--- src/rtl/imem_loader.sv ---
// imem_loader: boot-time framed byte-stream loader for the instruction memory.
// Holds the core in reset until the whole image is written and its checksum verified.
module imem_loader #(
  parameter int                     WORD_LENGTH = 32,
  parameter int                     DEPTH       = 256,
  parameter logic [WORD_LENGTH-1:0] BASE_ADDR   = '0
) (
  input  logic                   clk,
  input  logic                   reset,
  input  logic                   byte_valid,
  input  logic [7:0]             byte_data,
  output logic                   byte_ready,
  output logic [WORD_LENGTH-1:0] mem_write_add,
  output logic [WORD_LENGTH-1:0] mem_write_data,
  output logic                   mem_write_enable,
  output logic                   core_reset,
  output logic                   done,
  output logic                   error
);

  typedef enum logic [2:0] {
    S_HDR0,
    S_HDR1,
    S_DATA,
    S_CSUM,
    S_DONE,
    S_ERROR
  } state_t;

  localparam logic [16:0] DEPTH_L = 17'(DEPTH);

  state_t      state;
  state_t      state_nx;
  logic [7:0]  csum;
  logic [7:0]  cnt_lo;
  logic [1:0]  byte_cnt;
  logic [15:0] word_idx;
  logic [15:0] word_last;
  logic [23:0] word_buf;
  logic [15:0] count;
  logic        listening;
  logic        take;
  logic        over;

  assign count     = {byte_data, cnt_lo};
  assign over      = {1'b0, count} > DEPTH_L;
  assign listening = (state == S_HDR0) || (state == S_HDR1) ||
                     (state == S_DATA) || (state == S_CSUM);
  assign byte_ready = listening && !reset;
  assign take       = byte_valid && byte_ready;

  // State register
  always_ff @(posedge clk) begin
    if (reset) state <= S_HDR0;
    else       state <= state_nx;
  end

  // Frame sequencing and status outputs
  always_comb begin
    state_nx   = state;
    core_reset = 1'b1;
    done       = 1'b0;
    error      = 1'b0;
    unique case (state)
      S_HDR0: begin
        if (take) state_nx = S_HDR1;
      end
      S_HDR1: begin
        if (take) begin
          unique case (1'b1)
            over:           state_nx = S_ERROR;
            (count == '0):  state_nx = S_CSUM;
            default:        state_nx = S_DATA;
          endcase
        end
      end
      S_DATA: begin
        if (take && byte_cnt == 2'd3 && word_idx == word_last)
          state_nx = S_CSUM;
      end
      S_CSUM: begin
        if (take)
          state_nx = (byte_data == csum) ? S_DONE : S_ERROR;
      end
      S_DONE: begin
        core_reset = 1'b0;
        done       = 1'b1;
      end
      S_ERROR: begin
        error = 1'b1;
      end
      default: state_nx = S_HDR0;
    endcase
  end

  // Header capture, running XOR, word assembly and write strobe
  always_ff @(posedge clk) begin
    if (reset) begin
      csum             <= '0;
      cnt_lo           <= '0;
      byte_cnt         <= '0;
      word_idx         <= '0;
      word_last        <= '0;
      word_buf         <= '0;
      mem_write_enable <= 1'b0;
      mem_write_add    <= '0;
      mem_write_data   <= '0;
    end else begin
      mem_write_enable <= 1'b0;
      if (take) begin
        case (state)
          S_HDR0: begin
            cnt_lo <= byte_data;
            csum   <= csum ^ byte_data;
          end
          S_HDR1: begin
            word_last <= count - 16'd1;
            csum      <= csum ^ byte_data;
          end
          S_DATA: begin
            csum     <= csum ^ byte_data;
            byte_cnt <= byte_cnt + 2'd1;
            case (byte_cnt)
              2'd0: word_buf[7:0]   <= byte_data;
              2'd1: word_buf[15:8]  <= byte_data;
              2'd2: word_buf[23:16] <= byte_data;
              default: begin
                mem_write_enable <= 1'b1;
                mem_write_add    <= BASE_ADDR +
                                    WORD_LENGTH'({word_idx, 2'b00});
                mem_write_data   <= WORD_LENGTH'({byte_data, word_buf});
                word_idx         <= word_idx + 16'd1;
              end
            endcase
          end
          default: ;
        endcase
      end
    end
  end

endmodule

--- config.mk ---
export PLATFORM = asap7
export DESIGN_NAME = imem_loader
export DESIGN_NICKNAME = d
export VERILOG_FILES = /design/src/rtl/imem_loader.sv
export SDC_FILE = /design/constraint.sdc
export NUM_CORES = 1
export LEC_CHECK = 0
export BUFFER_PORTS_ARGS = -buffer_cell BUFx4_ASAP7_75t_R
export CAP_MARGIN = 20
export CORE_MARGIN = 1
export CORE_UTILIZATION = 50
export CORNER = TC
export DETAILED_ROUTE_END_ITERATION = 16
export GPL_ROUTABILITY_DRIVEN = 0
export PLACE_DENSITY = 0.77
export SLEW_MARGIN = 20
export SYNTH_ARGS = -nofsm -noshare
export SYNTH_HDL_FRONTEND = slang
export SYNTH_SLANG_ARGS = --single-unit
export TNS_END_PERCENT = 10
--- constraint.sdc ---
# times in ps, capacitances in fF
create_clock -name clk -period 385 [get_ports clk]
set_input_delay 57.75 -clock clk [delete_from_list [all_inputs] [get_ports clk]]
set_output_delay 57.75 -clock clk [all_outputs]
set_load 5 [all_outputs]
==> flow_summary.yaml, run 1 <==
worst_setup_path:
  worst_ep_required_time_ps: 327
  critical-path-slowest-cell: "DFFHQNx1"
  crit_path_end_kind: "output pin"
  cp_top_family: "buffers and inverters"
  worst_path_most_repeated_cell: "INVx1"
  setup.worst_path.start_class: "flip-flop"
  timing.critical_path.arrival_ps: 283
  critPathKind: "flip-flop to output pin"
  crit_fanout: 8
  cp_num_buf_inv: 4
  timing.critical_path.cells: "INVx1 -> BUFx3 -> OR3x1 -> INVx1 -> BUFx4"
  critical-path-max-stage-delay_ps: 76
power_and_ir_drop:
  total_leakage_power_nw: 99.4
  cell_internal_pwr_mw: 0.710
  p_seq_share_pct: 44.6
  comb_power_share_pct: 9.7
  power.switching_mw: 0.215
  vdd_ir_drop_max_v: 0.00281
  clock_power_share_pct: 45.7
  p_per_area_nw_per_um2: 9600
  p_sw_share_pct: 23.2
clocking:
  cts_inserted_buffers: 17
  max-clock-path-buffers: 2
  clock_tree_from_tritoncts: "done"
  clock_tree.htree_level_count: 4
  cts.sinks: 126
  post_cts_resized: 0
  clk_pin_slew_worst_paths_ps: 14
  postCtsSetupBuffers: 0
  worstSkewPairLatency_ps: 83
  cts.root.buffer_cell: "BUFx4"
routing:
  top_layer: "M5"
  vias_per_cell: 6.96
  dr_total_vias: 5436
  wl_m4_um: 98
  wl_mm: 1.44
  wl_m2_um: 545
  route.detailed.wl_per_inst_um: 1.85
  route.antenna.remaining_nets: 0
  drtPass1Iterations: 4
  drc_errors: 0
  routed-wl-m3_um: 738
  drt_first_iter_violations: 177
grt:
  global_route_wire_length_before_repair_mm: 2.34
  global_route.overflow_total: 0
  grt_max_degree: 118
  first_global_vias: 5039
  grt_util_all_layers_pct: 7.91
sta:
  layout_min_cycle_time_ps: 341
  timing.final.crit_share_pct: 88.5
  finalClockSkew_ps: 5.41
  setup_repair_after_global_routing_missed_its_margin: "no"
  final_max_slew_viols: 0
  fmax_ghz: 2.94
  worst-slew-pin-transition_ps: 164
  setup_viol: 0
  setup-tns-final_ps: 0
  fin_ws_ps: 44.4
  hold_viol_final: 0
  slew-limit-headroom_pct: 48.7
cells_and_area:
  area.growth.synth_to_final_pct: 12.8
  nNetsFinal: 683
  layout.cells.non_filler: 781
  num_antenna_cells: 0
  drive_gt1_share_pct: 40.3
  final_util_pct: 57.1
floorplanning:
  die_h_um: 15.1
  num_rows: 48
  io_pins: 80
  die_width_um: 15.1
  overall_die_area_um2: 227
  design.core.area_um2: 169
  floorplan.initialDensity_pct: 50.7
logic_synthesis:
  syn-cell-area_um2: 85.5
  synth_cell_types: 31
  yosysWarningCount: 1
  async_flop_share_pct: 0
  post_synth.cell_area_avg_um2: 0.135
  ys_dominant_reg_cell: "DFFHQNx1"
  synth_cells: 633
  ys_seq_area_share_pct: 43.0
  synth.ff_latch_count: 126
placement:
  dp.cells: 748
  port-buffer-count: 63
  detailed_place_hpwl_mm: 1.01
  place_worst_setup_slack_ps: 46.8
hold_path:
  min-delay-path-class: "primary input to flip-flop"
status:
  status: "complete, no violations"
flow_run:
  max_cap_violations: 0
## area by class of cell
| type | instances | area (µm²) |
|---|---|---|
| Tap cell | 96 | 2.80 |
| Clock buffer | 26 | 4.91 |
| Inverter | 67 | 3.02 |
| Tie cell | 16 | 0.700 |
| Timing Repair Buffer | 75 | 7.76 |
| Multi-Input combinational cell | 369 | 40.0 |
| Fill cell | 827 | 72.3 |
| Sequential cell | 126 | 36.7 |
| Clock inverter | 6 | 0.496 |
## kinds of logic (layout without fill, tap and decap cells)
group / after synthesis / count (layout) / synth area share [%]
XOR/XNOR: 42 / 42 / 7.88
flip-flops: 126 / 126 / 43.0
AND/OR/NAND/NOR: 181 / 181 / 19.2
AO/OA/AOI/OAI: 146 / 146 / 19.7
other: 1 / 16 / 0.0512
buffers and inverters: 137 / 174 / 10.2
## power groups by stage
stage	combinational, mW	sequential [mW]	clock [mW]
floorplan	0.0835	0.423	0
global placement	0.0874	0.424	0
detailed placement	0.0885	0.424	0
CTS	0.0890	0.413	0.426
global route	0.0930	0.413	0.439
finish	0.0896	0.413	0.423
## metal layers
layer	up-vias	GRT usage [%]
M1	2180	-
M2	2929	16.6
M3	258	16.2
M4	69	2.40
M5	0	3.26
M6	0	0
M7	-	0
## cell usage in the layout (no fill, tap or decap), types with 6 or more instances in the layout
cell type	Yosys	routed
NAND2x1	90	90
AOI21x1	18	18
AND4x1	6	6
INVx1	65	64
OR3x1	20	20
OAI21x1	9	9
XNOR2x2	34	34
NOR2x1	8	8
DFFHQNx1	126	126
BUFx4	0	64
TIELOx1	1	16
OA211x2	92	92
XOR2x2	8	8
AND2x2	13	13
BUFx3	3	6
OR4x1	8	8
AO21x1	9	9
OA21x2	14	14
OR5x1	8	8
AND3x1	23	23
BUFx10	0	19
## synthesized netlist by cell type (9+ instances only)
library cell / count / area (µm²)
AND2x2: 13 / 1.14
OR3x1: 20 / 1.75
XNOR2x2: 34 / 5.45
DFFHQNx1: 126 / 36.7
OAI21x1: 9 / 1.05
INVx1: 65 / 2.84
OA21x2: 14 / 1.43
AOI21x1: 18 / 2.10
BUFx2: 59 / 4.30
AO21x1: 9 / 0.787
AND3x1: 23 / 2.01
OA211x2: 92 / 10.7
NAND2x1: 90 / 7.87
## sequential cells by signal (all words and copies together), names as in the netlist
register	count
word_last	16
csum	8
word_idx	16
byte_cnt	2
word_buf	24
mem_write_data	32
cnt_lo	8
state	3
mem_write_add	16
mem_write_enable	1
## worst register-to-register path, stage by stage (launching register included)
cell and delay [ps]:
DFFHQNx1 74, OR5x1 56, BUFx3 30, OR5x1 80
XOR2x2 48, AND2x2 19
## what timing repair did
item | 4_1_cts | 5_1_grt
hold buffers | 0 | 1
setup endpoints to repair | 0 | 0
endpoints found under the hold margin | 0 | 1
## through the flow
step	area, µm²	total power, mW	hold slack (ps)
after floorplan	86.1	0.506	61.0
after global placement	90.9	0.511	66.1
after detailed placement	90.9	0.513	66.8
final	96.4	0.925	20.1
after CTS	96.3	0.928	1.30
after global routing	96.4	0.945	15.9
## path summary, 6_finish.rpt
path         cells after the start  slack [ps]               end         start
max                              5          44              done      state[1]
min                              3          20  mem_write_add[2]         reset
max reg2reg                      5          62      word_idx[10]      state[1]
min reg2reg                      1          66      word_idx[14]  word_idx[14]
No activity file was read; power rests on OpenSTA's default activity.
==> inputs of run 2 (changes only) <==
--- a/config.mk
+++ b/config.mk
@@ -12,6 +12,7 @@
 export CORNER = TC
 export DETAILED_ROUTE_END_ITERATION = 16
 export GPL_ROUTABILITY_DRIVEN = 0
+export GPL_TIMING_DRIVEN = 0
 export PLACE_DENSITY = 0.77
 export SLEW_MARGIN = 20
 export SYNTH_ARGS = -nofsm -noshare
==> constraint.sdc (replaced) <==
# times in ps, capacitances in fF
create_clock -name clk -period 430 [get_ports clk]
set_input_delay 64.5 -clock clk [delete_from_list [all_inputs] [get_ports clk]]
set_output_delay 64.5 -clock clk [all_outputs]
set_load 5 [all_outputs]
==> run 2 against run 1 <==
Cell area grew 4.2%; via count is 5.8% higher; combinational power decreased by 3.0%; final cell count rose by 6.9%; hold slack gained 13 ps; wire length is 11% higher; worst setup slack better by 40 ps.
==> flow_summary.yaml, run 2 (synthesis results as in run 1) <==
cells_and_area:
  largest_register: "mem_write_data"
  nNetsFinal: 738
  num_antenna_cells: 0
  final.fill_count: 847
  area_of_all_sequential_standard_cells_um2: 36.7
  largest_registers: "mem_write_data: 32 flops, word_buf: 24 flops"
  drive_gt1_share_pct: 44.5
  final_cell_area_um2: 100
  layout.cells.non_filler: 835
  final_util_pct: 59.5
  layout.cells.most_common: "DFFHQNx1"
  largest_reg_flops: 32
  area.growth.synth_to_final_pct: 17.5
  layout.cells.most_common_list: "DFFHQNx1 (126), OA211x2 (92), NAND2x1 (90)"
  area_taken_by_multi_input_logic_gates_um2: 40.0
worst_setup_path:
  cp_top_family: "buffers and inverters"
  timing.critical_path.cells: "INVx1 -> OR3x1 -> INVx1 -> BUFx4"
  worst_path_most_repeated_cell: "INVx1"
  crit_path_end_kind: "output pin"
  setup.worst_path.start_class: "flip-flop"
  critical-path-max-stage-delay_ps: 76
  worst_ep_required_time_ps: 366
  critical-path-slowest-cell: "DFFHQNx1"
  critPathKind: "flip-flop to output pin"
  cp_num_buf_inv: 3
  timing.critical_path.arrival_ps: 281
  crit_fanout: 8
grt:
  global_route_wire_length_before_repair_mm: 2.60
  grt_max_degree: 17
  grt_util_all_layers_pct: 8.91
  global_route.overflow_total: 0
  first_global_vias: 5403
clocking:
  clk_pin_slew_worst_paths_ps: 14
  cts.root.buffer_cell: "BUFx4"
  max-clock-path-buffers: 2
  postCtsSetupBuffers: 0
  cts_hold_buffers: 0
  clock_tree_from_tritoncts: "done"
  clock_tree.htree_level_count: 4
  worstSkewPairLatency_ps: 83
  post_cts_resized: 0
  cts_inserted_buffers: 17
  cts.sinks: 126
power_and_ir_drop:
  p_total_mw: 0.836
  vdd_ir_drop_max_v: 0.00257
  total_leakage_power_nw: 106
  p_per_area_nw_per_um2: 8320
routing:
  vias_per_cell: 6.89
  route.detailed.wl_per_inst_um: 1.93
  route.antenna.remaining_nets: 0
  wl_mm: 1.61
  drc_errors: 0
  dr_total_vias: 5753
  wl_m4_um: 106
  drtPass1Iterations: 4
  drt_first_iter_violations: 142
  routed-wl-m3_um: 826
  wl_m2_um: 613
sta:
  setup_viol: 0
  worst-slew-pin-transition_ps: 72.5
  layout_min_cycle_time_ps: 346
  fin_ws_ps: 84.0
  setup-tns-final_ps: 0
  finalClockSkew_ps: 5.39
  fmax_ghz: 2.89
  timing.final.crit_share_pct: 80.5
  setup_repair_after_global_routing_missed_its_margin: "no"
  slew-limit-headroom_pct: 77.3
  finalHoldWorstSlack_ps: 33.2
  final_max_slew_viols: 0
  hold_viol_final: 0
floorplanning:
  design.core.area_um2: 169
  io_pins: 80
  die_h_um: 15.1
  num_rows: 48
  overall_die_area_um2: 227
  floorplan.initialDensity_pct: 50.7
  die_width_um: 15.1
placement:
  detailed_place_hpwl_mm: 1.19
  place_worst_setup_slack_ps: 69.8
  dp.cells: 804
  port-buffer-count: 60
  dpl_cell_area_um2: 95.1
flow_run:
  max_cap_violations: 0
status:
  status: "complete, no violations"
hold_path:
  min-delay-path-class: "primary input to flip-flop"
[run 2: changes by cell type in the layout (fill, tap and decap cells not counted)]
cell | before | now
BUFx10 | 19 | 20
BUFx2 | 3 | 64
BUFx3 | 6 | 3
BUFx4 | 64 | 61
BUFx4f | 3 | 2
BUFx6f | 5 | 8
INVx1 | 64 | 65
INVx2 | 1 | 0
INVx3 | 5 | 3
INVx5 | 2 | 0
[run 2: report_power, final]
group	total (mW)	leakage (nW)	internal [mW]	switching, mW
Sequential	0.369	27.7	0.361	0.00844
Combinational	0.0869	70.7	0.0421	0.0447
Clock	0.380	7.74	0.245	0.134
Total	0.836	106	0.648	0.188
[run 2: worst reg2reg max path, stage delays in order (launching register included)]
cell	delay [ps]
DFFHQNx1	54
BUFx6f	24
INVx3	12
OR5x1	57
BUFx6f	30
OR5x1	48
BUFx2	29
XOR2x2	37
AND2x2	19
[run 2: cell type report]
class | instances | share of cell area, %
Tap cell | 96 | 2.79
Clock inverter | 2 | 0.145
Clock buffer | 29 | 5.20
Timing Repair Buffer | 60 | 6.10
Multi-Input combinational cell | 369 | 39.8
Tie cell | 16 | 0.697
Sequential cell | 126 | 36.6
Inverter | 67 | 2.99
Buffer | 70 | 5.71
[run 2: final timing paths]
path,slack [ps],start,cells past startpoint,to
worst max-delay path,84,state[1],4,done
worst min register to register,66,word_idx[14],1,word_idx[14]
worst min-delay path,33,byte_data[0],2,word_buf[8]
worst max register to register,109,state[2],8,word_idx[8]
[run 2: routing by layer]
metal	up-vias	track usage, %	part of all wire, %
M5	0	3.37	3.8
M4	78	2.35	6.6
M7	-	0	0
M3	315	18.8	51
M2	3071	18.7	38
M6	0	0	0
M1	2289	-	-
==> inputs of run 3 (changes only) <==
--- a/config.mk
+++ b/config.mk
@@ -13,7 +13,7 @@
 export DETAILED_ROUTE_END_ITERATION = 16
 export GPL_ROUTABILITY_DRIVEN = 0
 export GPL_TIMING_DRIVEN = 0
-export PLACE_DENSITY = 0.77
+export PLACE_DENSITY = 0.79
 export SLEW_MARGIN = 20
 export SYNTH_ARGS = -nofsm -noshare
 export SYNTH_HDL_FRONTEND = slang
==> constraint.sdc (replaced) <==
# times in ps, capacitances in fF
create_clock -name clk -period 310 [get_ports clk]
set_input_delay 46.5 -clock clk [delete_from_list [all_inputs] [get_ports clk]]
set_output_delay 46.5 -clock clk [all_outputs]
set_load 5 [all_outputs]
==> run 3 against run 2 <==
The run now ends with setup timing unresolved; hold slack worse by 18 ps; sequential power grew 38%; first-iteration DRC count grew 32%; critical endpoint is now word_idx[10]; highest routed layer is now M6.
==> flow_summary.yaml, run 3 (synthesis results as in run 1) <==
worst_setup_path:
  worst_ep_required_time_ps: 379
  worst_setup_slack_for_register_to_register_paths_ps: -7
  critical-path-slowest-cell: "OR5x1"
  critPathKind: "flip-flop to flip-flop"
  crit_fanout: 8
  reg2reg_from: "state[2]"
  critical-path-max-stage-delay_ps: 63
  timing.critical_path.arrival_ps: 386
  worst_path_most_repeated_cell: "BUFx6f"
  timing.critical_path.cells: "BUFx6f -> INVx4 -> OR5x1 -> BUFx6f -> OR5x1 -> BUFx6f -> XOR2x2 -> AND2x2"
  endpoint_of_the_lowest_slack_register_to_register_path: "word_idx[10]"
  setup.worst_path.start_class: "flip-flop"
  crit_path_end_kind: "flip-flop"
  worst-r2r-cell-count: 8
clocking:
  cts_inserted_buffers: 17
  clock_tree.htree_level_count: 4
  cts_hold_buffers: 0
  max-clock-path-buffers: 2
  worstSkewPairLatency_ps: 83
  clk_pin_slew_worst_paths_ps: 15
  cts.sinks: 126
  clock_tree_from_tritoncts: "done"
  cts.root.buffer_cell: "BUFx4"
floorplanning:
  num_rows: 48
  die_width_um: 15.1
  overall_die_area_um2: 227
  die_h_um: 15.1
  design.core.area_um2: 169
  floorplan.initialDensity_pct: 50.7
  io_pins: 80
cells_and_area:
  area_taken_by_multi_input_logic_gates_um2: 40.0
  largest_register: "mem_write_data"
  layout.cells.most_common: "DFFHQNx1"
  area_of_all_sequential_standard_cells_um2: 36.8
  largest_registers: "mem_write_data: 32 flops, word_buf: 24 flops"
  num_antenna_cells: 0
  layout.cells.most_common_list: "DFFHQNx1 (124), OA211x2 (92), NAND2x1 (90)"
  final.fill_count: 833
  drive_gt1_share_pct: 45.7
  area.growth.synth_to_final_pct: 19.6
  largest_reg_flops: 32
  nNetsFinal: 748
  layout.cells.non_filler: 846
routing:
  dr_total_vias: 5804
  route.detailed.wl_per_inst_um: 1.91
  drt_first_iter_violations: 188
  vias_per_cell: 6.86
  wl_mm: 1.62
  drtPass1Iterations: 4
  drc_errors: 0
  route.antenna.remaining_nets: 0
hold_path:
  min-delay-path-class: "primary input to flip-flop"
  holdCritStartpoint: "byte_data[0]"
  hold_end: "word_buf[16]"
  hold_depth: 2
sta:
  setup_viol: 5
  layout_min_cycle_time_ps: 317
  worst-slew-pin-transition_ps: 73.5
  fin_ws_ps: -7.15
  timing.final.crit_share_pct: 102
  hold_viol_final: 0
  finalHoldWorstSlack_ps: 15.1
  slew-limit-headroom_pct: 77.0
  final_max_slew_viols: 0
  setup_repair_after_global_routing_missed_its_margin: "yes"
  fmax_ghz: 3.15
  finalClockSkew_ps: 5.12
grt:
  grt_util_all_layers_pct: 8.86
  grt_max_degree: 17
  global_route_wire_length_before_repair_mm: 2.59
  global_route.overflow_total: 0
  first_global_vias: 5411
status:
  status: "finished, violations left"
  violations_in_the_final_reports: "setup timing"
power_and_ir_drop:
  total_leakage_power_nw: 110
  p_total_mw: 1.19
  p_per_area_nw_per_um2: 11700
  vdd_ir_drop_max_v: 0.00454
flow_run:
  max_cap_violations: 0
placement:
  detailed_place_hpwl_mm: 1.16
  dp.cells: 804
  place_worst_setup_slack_ps: -31.7
  port-buffer-count: 60
-- run 3: what timing repair did --
item	CTS	global route
gates resized for setup	7	11
pin swaps	6	4
endpoints found under the setup margin	55	61
setup buffers	9	3
-- run 3: power breakdown --
group	total (mW)	switching [mW]	internal (mW)
Clock	0.553	0.211	0.342
Sequential	0.511	0.0111	0.500
Combinational	0.128	0.0651	0.0629
Total	1.19	0.288	0.905
-- run 3: cell type report --
class | instances | area share, %
Buffer | 69 | 5.75
Clock buffer | 23 | 4.78
Clock inverter | 9 | 0.969
Inverter | 67 | 3.02
Multi-Input combinational cell | 369 | 39.1
Sequential cell | 126 | 36.0
Tap cell | 96 | 2.74
Tie cell | 16 | 0.684
Timing Repair Buffer | 71 | 7.03
-- run 3: how the worst max path moves through the flow --
stage | start | endpoint | slack [ps]
2_1_floorplan | state[2] | word_idx[8] | 4
6_report | state[2] | word_idx[10] | -7
3_3_place_gp | reset | csum[5] | -30
3_5_place_dp | reset | csum[6] | -32
5_1_grt | state[2] | word_idx[10] | -10
4_1_cts | state[1] | word_idx[10] | -6
-- run 3: layer usage --
| layer | part of all wire (%) | GRT usage (%) | wire length, µm |
|---|---|---|---|
| M2 | 37 | 19.0 | 605 |
| M3 | 51 | 18.1 | 828 |
| M4 | 8.0 | 3.06 | 130 |
| M5 | 3.3 | 2.93 | 54 |
| M6 | 0.12 | 0 | 2 |
| M7 | 0 | 0 | 0 |
-- run 3: per-stage QoR --
step,cell area (µm²),setup TNS (ps),util [%]
after global routing,102,-88.6,60.6
final,102,-22.1,60.6
after global placement,95.1,-201,56.4
after floorplan,86.1,0,-
after detailed placement,95.1,-349,56.4
after CTS,102,-15.2,60.3
-- run 3: critical path, delay by kind of cell (launching register included) --
family / cells / cell delay (ps)
xor+xnor: 1 / 33
buf+inv: 4 / 81
flops: 1 / 54
simple gates: 3 / 131
